File: config.mk
export PLATFORM = ihp-sg13g2
export DESIGN_NAME = imem_loader
export DESIGN_NICKNAME = d
export VERILOG_FILES = /design/src/rtl/imem_loader.sv
export SDC_FILE = /design/constraint.sdc
export NUM_CORES = 1
export LEC_CHECK = 0
export ABC_AREA = 1
export BUFFER_PORTS_ARGS = -buffer_cell sg13g2_buf_2
export CAP_MARGIN = 10
export CORE_MARGIN = 30
export CORE_UTILIZATION = 40
export CTS_CLUSTER_SIZE = 6
export DETAILED_ROUTE_END_ITERATION = 7
export PLACE_DENSITY_LB_ADDON = 0.1
export SLEW_MARGIN = 20
export SYNTH_ARGS = -nofsm -noshare
export SYNTH_HDL_FRONTEND = slang
export SYNTH_SLANG_ARGS = --single-unit
File: constraint.sdc
create_clock -name clk_i -period 2.6 [get_ports clk_i]
set_input_delay 0.13 -clock clk_i [delete_from_list [all_inputs] [get_ports clk_i]]
set_output_delay 0.13 -clock clk_i [all_outputs]
set_load 0.1 [all_outputs]
File: src/rtl/imem_loader.sv
// Boot loader for the instruction memory.
// Takes a byte stream made of a 4-byte little-endian length header followed by
// the payload. Payload bytes are packed little-endian into words, and the words
// are written to memory upward from BASE_ADDR. busy_o stays high for the whole
// load, so the CPU is held off until done_o (or err_o) is raised.
module imem_loader #(
  parameter int unsigned      WIDTH       = 32,
  parameter int unsigned      DATA_W      = 8,
  parameter logic [WIDTH-1:0] BASE_ADDR   = 32'hBFC00000,
  parameter int unsigned      DEPTH_BYTES = 4096
) (
  input  logic                      clk_i,
  input  logic                      rst_ni,
  input  logic                      start_i,
  input  logic [DATA_W-1:0]         s_data_i,
  input  logic                      s_valid_i,
  output logic                      s_ready_o,
  output logic                      mem_we_o,
  output logic [WIDTH-1:0]          mem_addr_o,
  output logic [WIDTH-1:0]          mem_wdata_o,
  output logic [WIDTH/DATA_W-1:0]   mem_be_o,
  input  logic                      mem_ready_i,
  output logic                      busy_o,
  output logic                      done_o,
  output logic                      err_o
);

  localparam int unsigned LANES  = WIDTH / DATA_W;
  localparam int unsigned LANE_W = (LANES > 1) ? $clog2(LANES) : 1;
  localparam logic [LANE_W-1:0] LAST_LANE = LANE_W'(LANES - 1);

  typedef enum logic [2:0] {
    S_IDLE,
    S_LEN,
    S_DATA,
    S_WRITE,
    S_DONE,
    S_ERROR
  } state_t;

  state_t              state_reg;
  logic [1:0]          hdr_cnt_reg;    // header byte index, 0..3
  logic [31:0]         len_reg;        // length header being assembled
  logic [31:0]         remaining_reg;  // payload bytes still to be accepted
  logic [LANE_W-1:0]   lane_reg;       // next byte lane inside the current word
  logic [WIDTH-1:0]    buf_reg;        // word being packed
  logic [LANES-1:0]    be_reg;         // lanes filled so far in the current word
  logic [WIDTH-1:0]    addr_reg;       // byte address of the current word

  logic [31:0]         len_next;
  logic                xfer;

  // Control outputs come from the state register only, never from inputs.
  assign s_ready_o   = (state_reg == S_LEN) || (state_reg == S_DATA);
  assign mem_we_o    = (state_reg == S_WRITE);
  assign busy_o      = (state_reg == S_LEN) || (state_reg == S_DATA) || (state_reg == S_WRITE);
  assign done_o      = (state_reg == S_DONE);
  assign err_o       = (state_reg == S_ERROR);
  assign mem_addr_o  = addr_reg;
  assign mem_wdata_o = buf_reg;
  assign mem_be_o    = be_reg;

  assign xfer = s_valid_i && s_ready_o;

  // Header value including the byte currently on the stream.
  always_comb begin
    len_next = len_reg;
    len_next[hdr_cnt_reg*8 +: 8] = s_data_i[7:0];
  end

  // Loader state machine: header capture, byte packing and memory writes.
  always_ff @(posedge clk_i or negedge rst_ni) begin
    if (!rst_ni) begin
      state_reg     <= S_IDLE;
      hdr_cnt_reg   <= '0;
      len_reg       <= '0;
      remaining_reg <= '0;
      lane_reg      <= '0;
      buf_reg       <= '0;
      be_reg        <= '0;
      addr_reg      <= '0;
    end else begin
      case (state_reg)
        S_IDLE, S_DONE, S_ERROR: begin
          if (start_i) begin
            state_reg     <= S_LEN;
            hdr_cnt_reg   <= '0;
            len_reg       <= '0;
            remaining_reg <= '0;
            lane_reg      <= '0;
            buf_reg       <= '0;
            be_reg        <= '0;
            addr_reg      <= BASE_ADDR;
          end
        end

        S_LEN: begin
          if (xfer) begin
            len_reg     <= len_next;
            hdr_cnt_reg <= hdr_cnt_reg + 2'd1;
            if (hdr_cnt_reg == 2'd3) begin
              remaining_reg <= len_next;
              if (len_next == 32'd0) begin
                state_reg <= S_DONE;
              end else if (len_next > DEPTH_BYTES) begin
                state_reg <= S_ERROR;
              end else begin
                state_reg <= S_DATA;
              end
            end
          end
        end

        S_DATA: begin
          if (xfer) begin
            buf_reg[lane_reg*DATA_W +: DATA_W] <= s_data_i;
            be_reg[lane_reg]                   <= 1'b1;
            lane_reg                           <= lane_reg + LANE_W'(1);
            remaining_reg                      <= remaining_reg - 32'd1;
            // Flush on a full word or on the final payload byte.
            if ((lane_reg == LAST_LANE) || (remaining_reg == 32'd1)) begin
              state_reg <= S_WRITE;
            end
          end
        end

        S_WRITE: begin
          // Address, data and enables stay put until the memory takes the word.
          if (mem_ready_i) begin
            addr_reg  <= addr_reg + WIDTH'(LANES);
            buf_reg   <= '0;
            be_reg    <= '0;
            lane_reg  <= '0;
            state_reg <= (remaining_reg != 32'd0) ? S_DATA : S_DONE;
          end
        end

        default: begin
          state_reg <= S_IDLE;
        end
      endcase
    end
  end

endmodule
==> key figures, run 1 <==
Power
  – Max IR drop VDD: 33000 uV
  – Combinational power share: 30.1%
  – Leak pwr: 1.10 uW
  – Clock share of power: 28.4%
  – Switching portion of total power: 32.3%
  – Cell Int Power: 6250 uW
  – Sw Pwr: 2980 uW
  – P per Cell Area: 604 nW/um^2
  – Sequential Power Share: 41.5%

Floorplanning
  – I/O pins: 86
  – Core Region: 31600 um^2
  – Tapcell count: 0
  – Cell Rows: 47
  – Die width: 238 um
  – Die area: 56800 um^2
  – Initial Utilization: 40.2%
  – Die Y-Extent: 238 um

Route
  – DRT iter0 DRCs: 325
  – DRC: 0
  – Pre-antenna DRT Iters: 4
  – DRT Wirelength: 28100 um
  – WL/cell: 26.9 um
  – Vias/cell: 5.93
  – Antenna Nets Post-Route: 0
  – DR vias: 6202

Setup path
  – Worst path max stage delay: 0.24 ns
  – Crit-path max FO: 8
  – Arr. time, crit path: 2.52 ns
  – Crit path kind: reg2reg
  – Critical Path Source Type: flip-flop
  – Crit-path slowest cell: nand4_1
  – Worst Path Required: 2.84 ns
  – CP Cell Sequence: buf_1, nor3_2, nor2_2, nor3_2, nand4_1, nor3_2, nand3_1, nor3_2, nand3_1, nor3_2, nand3_1, nand2_1, nand3_1
  – Crit-path leading delay family: simple AND/OR/NAND/NOR gates
  – Buffers & Inverters on Critical Path: 1
  – CP most frequent cell: nor3_2
  – Critical Path End Type: flip-flop

Global routing
  – Antenna violations before repair: 0
  – GR Util All Layers: 6.57%
  – Vias in the first global route: 6484
  – Congestion Overflow GR: 0
  – Largest net degree at the start of global routing: 17
  – First-pass GRT wire length: 43400 um

Final layout
  – N_diodes: 0
  – Area Overhead vs Synth: 20.2%
  – Ratio of cells with drive above 1 in the final layout: 14.1%
  – Final instance area: 15300 um^2
  – Layout net count: 1051

Yosys
  – Ys Warns: 1
  – Post-synthesis sequential area ratio: 52.7%
  – Post-Syn Area: 12700 um^2
  – Ys flop type: dfrbpq_1
  – Yosys reg bits: 137
  – Synth unique cells: 27
  – Syn avg cell area: 14.7 um^2
  – Syn Inst Count: 866

Clock tree
  – Worst-path clk slew: 0.03 ns
  – Root Driver: buf_8
  – CTS max path bufs: 3
  – Setup Fix Bufs, Post-CTS: 0
  – H-tree lvl count: 5
  – Post-CTS Resized: 0
  – Clock sink count: 137
  – TritonCTS clock tree: built
  – CTS buffer count: 49
  – Clock latency on the worst-skew pair: 0.37 ns

Timing
  – RSZ-0062 raised after global routing: false
  – Final Critical Period: 2.28 ns
  – Clk_skew: 0.0110 ns
  – Final setup violation count: 0
  – Max_slew headroom: 82.4%
  – Fin crit share: 87.6%
  – Pins over their fanout limit: 1
  – Setup_tns: 0 ns
  – Max-slew violations: 0
  – Fin. Hold Viols: 0
  – Max Fclk: 439 MHz
  – Slew of the pin with the lowest slew margin: 0.441 ns

Hold path
  – Hold Crit Class: in2async

Place
  – Dpl hpwl: 21800 um
  – GP Congestion: 0.533
  – IO Port Bufs: 83
  – DP Area: 13700 um^2

Job
  – Max-cap violation count: 0

Run status
  – Failing checks: max-fanout violations
  – Status: finished with violations
==> cell usage after synthesis (8+ instances only) <==
library cell / n / area, um^2
nor4_1: 8 / 87.1
a22oi_1: 20 / 217
a21oi_1: 48 / 435
inv_1: 115 / 626
nand2_1: 128 / 929
nand3_1: 23 / 209
nor2_1: 143 / 1040
buf_1: 34 / 247
mux2_1: 18 / 327
nor3_1: 25 / 227
nand4_1: 12 / 131
dfrbpq_1: 137 / 6710
o21ai_1: 111 / 1010
==> worst paths after layout <==
check,startpoint,end,slack (ns),depth (start not counted)
worst max-delay path,state_reg[1],mem_addr_o[29],0.32,13
worst min-delay path,rst_ni,remaining_reg[31],0.01,1
worst max register to register,state_reg[1],mem_addr_o[29],0.32,13
worst min register to register,mem_wdata_o[9],mem_wdata_o[9],0.29,2
max in group asynchronous,rst_ni,remaining_reg[2],1.80,4
min in group clk_i,start_i,mem_addr_o[28],0.08,5
==> power by group through the flow <==
stage                     Combinational, uW  Sequential, uW  Clock [uW]
after floorplan                        1720            4160           0
after global placement                 2800            3850           0
after detailed placement               2790            3860           0
after CTS                              2810            3830        2650
after global routing                   3100            3870        2760
final                                  2780            3830        2620
==> cells by family after synthesis <==
| family | share of synthesized area [%] |
|---|---|
| multiplexers | 2.57 |
| flip-flops | 52.7 |
| buffers and inverters | 7.34 |
| other | 0.0570 |
| AND/OR/NAND/NOR | 23.0 |
| XOR/XNOR | 0.570 |
| AO/OA/AOI/OAI | 13.7 |
==> routing by layer <==
metal   GRT usage, %  wire [um]
Metal5             0         16
Metal4         0.174        669
Metal3          10.9      13100
Metal2          15.7      14300
==> stage by stage <==
stage          power [uW]  util, %  hold WS (ns)  worst slack, ns  std cells
2_1_floorplan        5880        -         0.227            0.343        867
3_3_place_gp         6650     43.4         0.277            0.442        986
3_5_place_dp         6650     43.4         0.280            0.319        986
4_1_cts              9290     48.3        0.0119            0.321       1045
5_1_grt              9730     48.3       0.00286           0.0127       1045
6_report             9230     48.3        0.0145            0.321       1045
==> cell type report <==
| type | instances | area (um^2) |
|---|---|---|
| fillers | 1930 | 16300 |
| flip-flops and latches | 137 | 6710 |
| multi-input cells | 575 | 5080 |
| clock buffers | 49 | 1500 |
| repair buffers | 156 | 1300 |
| inverters | 117 | 640 |
| clock inverters | 9 | 49.0 |
| tie cells | 2 | 14.5 |
==> timing repair <==
| item | CTS | global route |
|---|---|---|
| hold buffers | 1 | 0 |
| hold endpoints to repair | 1 | 0 |
| endpoints found under the setup margin | 0 | 0 |
==> cell usage in the layout (no fill, tap or decap), types with 3 or more instances in the layout <==
cell,instances
a21oi_1,48
dfrbpq_1,137
and2_1,4
o21ai_1,111
nand4_1,12
inv_1,124
nor2_1,143
mux2_1,18
nor3_2,6
a21o_1,6
nor2b_1,6
buf_8,33
nand2b_1,5
buf_2,87
nand3_1,23
xnor2_1,5
a22oi_1,20
buf_16,16
nor4_1,8
nor3_1,25
nand2_1,128
buf_1,68
nor2_2,3
Note: power is estimated with default switching activity, not from simulation.
==> run 2, diff against run 1 <==
--- a/config.mk
+++ b/config.mk
@@ -5,7 +5,6 @@
 export SDC_FILE = /design/constraint.sdc
 export NUM_CORES = 1
 export LEC_CHECK = 0
-export ABC_AREA = 1
 export BUFFER_PORTS_ARGS = -buffer_cell sg13g2_buf_2
 export CAP_MARGIN = 10
 export CORE_MARGIN = 30
==> run 2 against run 1 <==
The flow still finishes with violations (max-fanout violations). Global-route usage up 0.28 points. Critical path depth down 7. Final area up 5.5%. Clock power about the same. Sequential power up 8.9%. Total power up 14%. Hold slack better by 0.019 ns. Synthesized area up 9.0%. First-iteration DRC count down 0.31%. Register-to-register slack better by 0.44 ns. Cell count down 2.6%. Largest cell class unchanged. Highest routed layer unchanged.
==> key figures, run 2 <==
Run status
  – Status: finished with violations
  – Failing checks: max-fanout violations

Clock tree
  – H-tree lvl count: 5 (unchanged)
  – Clock sink count: 137 (unchanged)
  – Worst-path clk slew: 0.02 ns (about the same)
  – Cts hold-fix bufs: 2 (+1)
  – Clock latency on the worst-skew pair: 0.38 ns (about the same)
  – Post-CTS Resized: 0 (unchanged)
  – CTS buffer count: 49 (unchanged)
  – Root Driver: buf_8
  – Setup Fix Bufs, Post-CTS: 0 (unchanged)
  – CTS max path bufs: 3 (unchanged)
  – TritonCTS clock tree: built

Yosys
  – Synth cell count leaders: 137 x dfrbpq_1, 123 x o21ai_1, 103 x nand2_1
  – Ys flop type: dfrbpq_1
  – Ys Warns: 1 (unchanged)
  – Yosys reg bits: 137 (unchanged)
  – Synth unique cells: 43 (+59%)
  – Post-synthesis sequential area ratio: 48.4% (-4.3 points)
  – Most frequent cell after synthesis: dfrbpq_1
  – Syn Inst Count: 854 (-1.4%)
  – Most area-consuming cells after synthesis: dfrbpq_1 48%, o21ai_1 8.0%, nand2_1 5.4%
  – Syn avg cell area: 16.2 um^2 (+10%)
  – Synth top area share: 48.4% (-4.3 points)
  – Post-Syn Area: 13900 um^2 (+9.0%)
  – Synth area leader: dfrbpq_1

Floorplanning
  – I/O pins: 86 (unchanged)
  – Die width: 246 um (+3.3%)
  – Die area: 60600 um^2 (+6.7%)
  – Initial Utilization: 40.3% (+0.079 points)
  – Tapcell count: 0 (unchanged)
  – Cell Rows: 49 (+4.3%)
  – Die Y-Extent: 246 um (+3.3%)
  – Core Region: 34400 um^2 (+8.8%)

Route
  – Pre-antenna DRT Iters: 5 (+1)
  – DRT Wirelength: 31700 um (+13%)
  – DR vias: 6811 (+9.8%)
  – Antenna Nets Post-Route: 0 (unchanged)
  – Vias/cell: 6.69 (+13%)
  – DRC: 0 (unchanged)
  – WL/cell: 31.2 um (+16%)
  – DRT iter0 DRCs: 324 (-0.31%)

Timing
  – Max-slew violations: 0 (unchanged)
  – Fin. Hold Viols: 0 (unchanged)
  – Clk_skew: 0.0173 ns (+0.00631 ns)
  – Fin crit share: 70.9% (-17 points)
  – Worst hold margin: 0.0340 ns (+0.0195 ns)
  – Final setup violation count: 0 (unchanged)
  – Final Critical Period: 1.84 ns (-0.436 ns)
  – Pins over their fanout limit: 1 (unchanged)
  – RSZ-0062 raised after global routing: false
  – Setup_tns: 0 ns (unchanged)
  – Max Fclk: 543 MHz (+24%)
  – Slew of the pin with the lowest slew margin: 0.609 ns (+0.168 ns)
  – Max_slew headroom: 75.7% (-6.7 points)

Place
  – Dpl hpwl: 24400 um (+12%)
  – GP Congestion: 0.541 (+1.4%)
  – IO Port Bufs: 83 (unchanged)

Setup path
  – Critical Path End Type: flip-flop
  – Reg-to-Reg Start: remaining_reg[16]
  – Crit-path max FO: 7 (-1)
  – R2R cell count: 6 (-7)
  – Worst Path Required: 2.85 ns (about the same)
  – Crit path kind: reg2reg
  – Critical Path Source Type: flip-flop
  – Worst r2r dst: state_reg[0]
  – Arr. time, crit path: 2.09 ns (-0.43 ns)
  – Reg-to-reg slack, setup: 0.76 ns (+0.44 ns)

Final layout
  – Fill cell count: 2038 (+5.6%)
  – N_diodes: 0 (unchanged)
  – Area Overhead vs Synth: 16.3%
  – Final Util: 46.9% (-1.5 points)
  – Most frequent cells in the layout: 137 x dfrbpq_1, 123 x o21ai_1, 103 x nand2_1
  – FF/Latch Area: 6710 um^2 (unchanged)
  – Area occupied by multi-input gates: 6190 um^2 (+22%)
  – Commonest non-fill, non-tap cell in the layout: dfrbpq_1
  – Ratio of cells with drive above 1 in the final layout: 15.6% (+1.6 points)
  – Layout net count: 1024 (-2.6%)

Power
  – P per Cell Area: 655 nW/um^2 (+8.5%)
  – Leak pwr: 1.24 uW (+13%)
  – Max IR drop VDD: 7170 uV (-78%)

Job
  – Max-cap violation count: 0 (unchanged)

Global routing
  – First-pass GRT wire length: 48300 um (+11%)
  – GR Util All Layers: 6.84% (+0.28 points)
  – Vias in the first global route: 6893 (+6.3%)
  – Antenna violations before repair: 0 (unchanged)
  – Congestion Overflow GR: 0 (unchanged)
  – Largest net degree at the start of global routing: 17 (unchanged)

Hold path
  – Hold Crit Class: in2async
==> run 2: stage by stage <==
stage          power, uW  instances  cell area, um^2  setup WS [ns]
2_1_floorplan       7150        855            13900          0.950
3_3_place_gp        7930        956            14500          0.843
3_5_place_dp        7980        956            14500          0.786
4_1_cts            10600       1016            16100          0.778
5_1_grt            11100       1018            16100          0.608
6_report           10600       1018            16100          0.757
==> run 2: critical path: stages, from the launching register on <==
cell      delay (ns)
dfrbpq_1        0.23
or4_2           0.30
nor3_2          0.19
nand4_1         0.26
a221oi_1        0.40
mux2_1          0.24
a21o_1          0.10
==> run 2: power breakdown <==
part / internal, uW / switching (uW)
Sequential: 3800 / 366
Combinational: 1050 / 2750
Clock: 1830 / 771
==> run 2: logic make-up after synthesis <==
logic type,count (synthesis),synth area share [%]
other cells,1,0.0523
flops,137,48.4
compound gates,220,15.3
simple gates,331,21.6
mux,40,5.23
buf+inv,101,6.95
xor+xnor,24,2.51
==> run 2: layer usage <==
layer   part of all wire [%]  GRT usage (%)  routed length (um)  vias to the layer above
Metal1                     -              -                   -                     3405
Metal4                   3.3         0.0708                1050                        2
Metal5                0.0032              0                   1                        -
Metal3                    48           11.7               15100                      188
Metal2                    49           16.1               15600                     3216
==> run 2: worst max-delay path by stage <==
stage                     slack (ns)         endpoint  depth (start not counted)         startpoint
final                           0.76     state_reg[0]                          6  remaining_reg[16]
after global placement          0.84  mem_wdata_o[17]                          9       state_reg[2]
after global routing            0.61  mem_wdata_o[21]                          9       state_reg[2]
after floorplan                 0.95   mem_addr_o[19]                          7      mem_addr_o[2]
after CTS                       0.78     state_reg[0]                          6  remaining_reg[16]
after detailed placement        0.79  mem_wdata_o[19]                          9       state_reg[2]
==> run 2: final cells by class <==
type | instances | area share, %
clock buffers | 49 | 9.33
tie cells | 2 | 0.0900
flip-flops and latches | 137 | 41.6
repair buffers | 179 | 9.35
inverters | 27 | 0.956
clock inverters | 9 | 0.304
multi-input cells | 615 | 38.4
==> run 3, diff against run 2 <==
==> constraint.sdc (replaced) <==
create_clock -name clk_i -period 1.5 [get_ports clk_i]
set_input_delay 0.075 -clock clk_i [delete_from_list [all_inputs] [get_ports clk_i]]
set_output_delay 0.075 -clock clk_i [all_outputs]
set_load 0.1 [all_outputs]
==> run 3 against run 2 <==
The run still ends with max-fanout violations unresolved. Cell count rose by 8.3%. Flip-flop and latch count unchanged. Via count grew 5.0%. Global-route usage increased by 0.29 points. Critical path type unchanged. Non-clock buffer count grew 84. Register-to-register slack got worse by 0.74 ns. Critical path depth up 2. Worst setup slack lost 0.74 ns. Largest power group is now combinational cells. Largest cell class unchanged. Wire length is 5.6% higher. Clock skew about the same. Final area up 6.3%. Sequential power grew 73%.
==> key figures, run 3 (synthesized netlist as in run 2, its figures left out) <==
Clock tree
  – Worst-path clk slew: 0.03 ns (about the same)
  – H-tree lvl count: 5 (unchanged)
  – CTS buffer count: 49 (unchanged)
  – CTS max path bufs: 3 (unchanged)
  – Clock sink count: 137 (unchanged)
  – Clock latency on the worst-skew pair: 0.37 ns (about the same)
  – Root Driver: buf_8
  – TritonCTS clock tree: built

Timing
  – Slew of the pin with the lowest slew margin: 0.338 ns (-0.271 ns)
  – Fin. Hold Viols: 0 (unchanged)
  – Max Fclk: 673 MHz (+24%)
  – Clk_skew: 0.0173 ns (-0.0000291 ns)
  – Final setup violation count: 0 (unchanged)
  – Max_slew headroom: 86.5% (+11 points)
  – Max-slew violations: 0 (unchanged)
  – RSZ-0062 raised after global routing: true
  – Worst hold margin: 0.000938 ns (-0.0330 ns)
  – Pins over their fanout limit: 1 (unchanged)
  – Final Critical Period: 1.49 ns (-0.357 ns)
  – Fin crit share: 99.1% (+28 points)

Route
  – WL Metal3: 15000 um (-0.64%)
  – Metal2 WL: 17200 um (+10%)
  – DR vias: 7150 (+5.0%)
  – Vias/cell: 6.48 (-3.1%)
  – DR WL Metal4: 1280 um (+22%)
  – Pre-antenna DRT Iters: 4 (-1)
  – DRC: 0 (unchanged)
  – Uppermost routed layer: Metal5
  – DRT iter0 DRCs: 421 (+30%)
  – WL/cell: 30.4 um (-2.5%)
  – DRT Wirelength: 33500 um (+5.6%)
  – Antenna Nets Post-Route: 0 (unchanged)

Setup path
  – Crit path kind: reg2reg
  – Critical Path End Type: flip-flop
  – Worst path max stage delay: 0.28 ns (-0.12 ns)
  – CP Cell Sequence: or4_2, nor4_2, nand4_1, a221oi_1, buf_2, buf_1, and2_1, a21o_1
  – Arr. time, crit path: 1.72 ns (-0.37 ns)
  – Reg-to-reg slack, setup: 0.01 ns (-0.74 ns)
  – Crit-path max FO: 3 (-4)
  – Critical Path Source Type: flip-flop
  – Worst Path Required: 1.74 ns (-1.11 ns)
  – Buffers & Inverters on Critical Path: 2 (+2)
  – Crit-path leading delay family: simple AND/OR/NAND/NOR gates
  – Crit-path slowest cell: or4_2

Final layout
  – Final Util: 49.8% (+2.9 points)
  – N_diodes: 0 (unchanged)
  – Area Overhead vs Synth: 23.6%
  – Post-Layout Cell Count: 1103 (+8.3%)
  – Area occupied by multi-input gates: 6230 um^2 (+0.62%)
  – Ratio of cells with drive above 1 in the final layout: 20.3% (+4.7 points)
  – Commonest non-fill, non-tap cell in the layout: buf_1
  – Fill cell count: 2032 (-0.29%)
  – Most frequent cells in the layout: 133 x buf_1, 123 x o21ai_1, 121 x dfrbpq_1
  – Layout net count: 1108 (+8.2%)
  – FF/Latch Area: 6740 um^2 (+0.43%)

Floorplanning
  – Die Y-Extent: 246 um (unchanged)
  – Die area: 60600 um^2 (unchanged)
  – Tapcell count: 0 (unchanged)
  – Initial Utilization: 40.3% (unchanged)
  – Cell Rows: 49 (unchanged)
  – Die width: 246 um (unchanged)
  – Core Region: 34400 um^2 (unchanged)
  – I/O pins: 86 (unchanged)

Place
  – GP Congestion: 0.544 (+0.68%)
  – Placed cell count: 1029 (+7.6%)
  – IO Port Bufs: 83 (unchanged)
  – Dpl hpwl: 25900 um (+6.2%)

Hold path
  – Hold Crit Class: in2async

Run status
  – Status: finished with violations
  – Failing checks: max-fanout violations

Power
  – Max IR drop VDD: 16900 uV (+140%)
  – Leak pwr: 1.18 uW (-4.8%)
  – P per Cell Area: 1110 nW/um^2 (+70%)

Global routing
  – Largest net degree at the start of global routing: 17 (unchanged)
  – Vias in the first global route: 7220 (+4.7%)
  – First-pass GRT wire length: 50600 um (+4.8%)
  – Congestion Overflow GR: 0 (unchanged)
  – Antenna violations before repair: 0 (unchanged)
  – GR Util All Layers: 7.14% (+0.29 points)

Job
  – Max-cap violation count: 0 (unchanged)
==> run 3: layer usage <==
metal | vias to the layer above | track usage, %
Metal1 | 3580 | -
Metal2 | 3352 | 17.5
Metal3 | 216 | 11.6
Metal4 | 2 | 0.0354
Metal5 | - | 0
==> run 3: path summary, 6_finish.rpt <==
kind                                    from               to  cells past startpoint
setup / recovery           remaining_reg[25]     state_reg[1]                      8
hold / removal                        rst_ni      lane_reg[1]                      1
setup reg to reg           remaining_reg[25]     state_reg[1]                      8
hold reg to reg              mem_wdata_o[23]  mem_wdata_o[23]                      2
max in group asynchronous             rst_ni  mem_wdata_o[21]                      3
min in group clk_i               s_data_i[6]  mem_wdata_o[22]                      3
==> run 3: power by group <==
| group | internal, uW | switching (uW) |
|---|---|---|
| clock | 3180 | 1360 |
| combinational | 2350 | 4950 |
| sequential | 6610 | 599 |
==> run 3: layout make-up <==
| class | instances | share of cell area (%) |
|---|---|---|
| flip-flops and latches | 137 | 39.3 |
| multi-input cells | 615 | 36.3 |
| inverters | 27 | 0.900 |
| clock buffers | 50 | 8.82 |
| tie cells | 2 | 0.0847 |
| clock inverters | 9 | 0.286 |
| repair buffers | 263 | 14.3 |
==> run 3: worst reg2reg max path, stage delays in order, from the launching register on <==
cell	delay, ns
dfrbpq_1	0.17
or4_2	0.28
nor4_2	0.15
nand4_1	0.19
a221oi_1	0.18
buf_2	0.14
buf_1	0.08
and2_1	0.08
a21o_1	0.10
==> run 3: stage by stage <==
step | total power (uW) | setup slack [ns] | instance area, um^2 | TNS (ns)
finish | 19100 | 0.0142 | 17100 | 0
global route | 19900 | -0.0610 | 17100 | -0.151
CTS | 19000 | 0.00624 | 17000 | 0
detailed placement | 14300 | 0.00827 | 15300 | 0
global placement | 14200 | 0.0529 | 15300 | 0
floorplan | 12400 | 0.0437 | 13900 | 0
==> run 3: repair_timing <==
item	CTS	global route
pin swaps	0	9
setup buffers	1	9
gates resized for setup	8	16
hold buffers	5	0
setup endpoints to repair	1	20
hold endpoints to repair	10	0
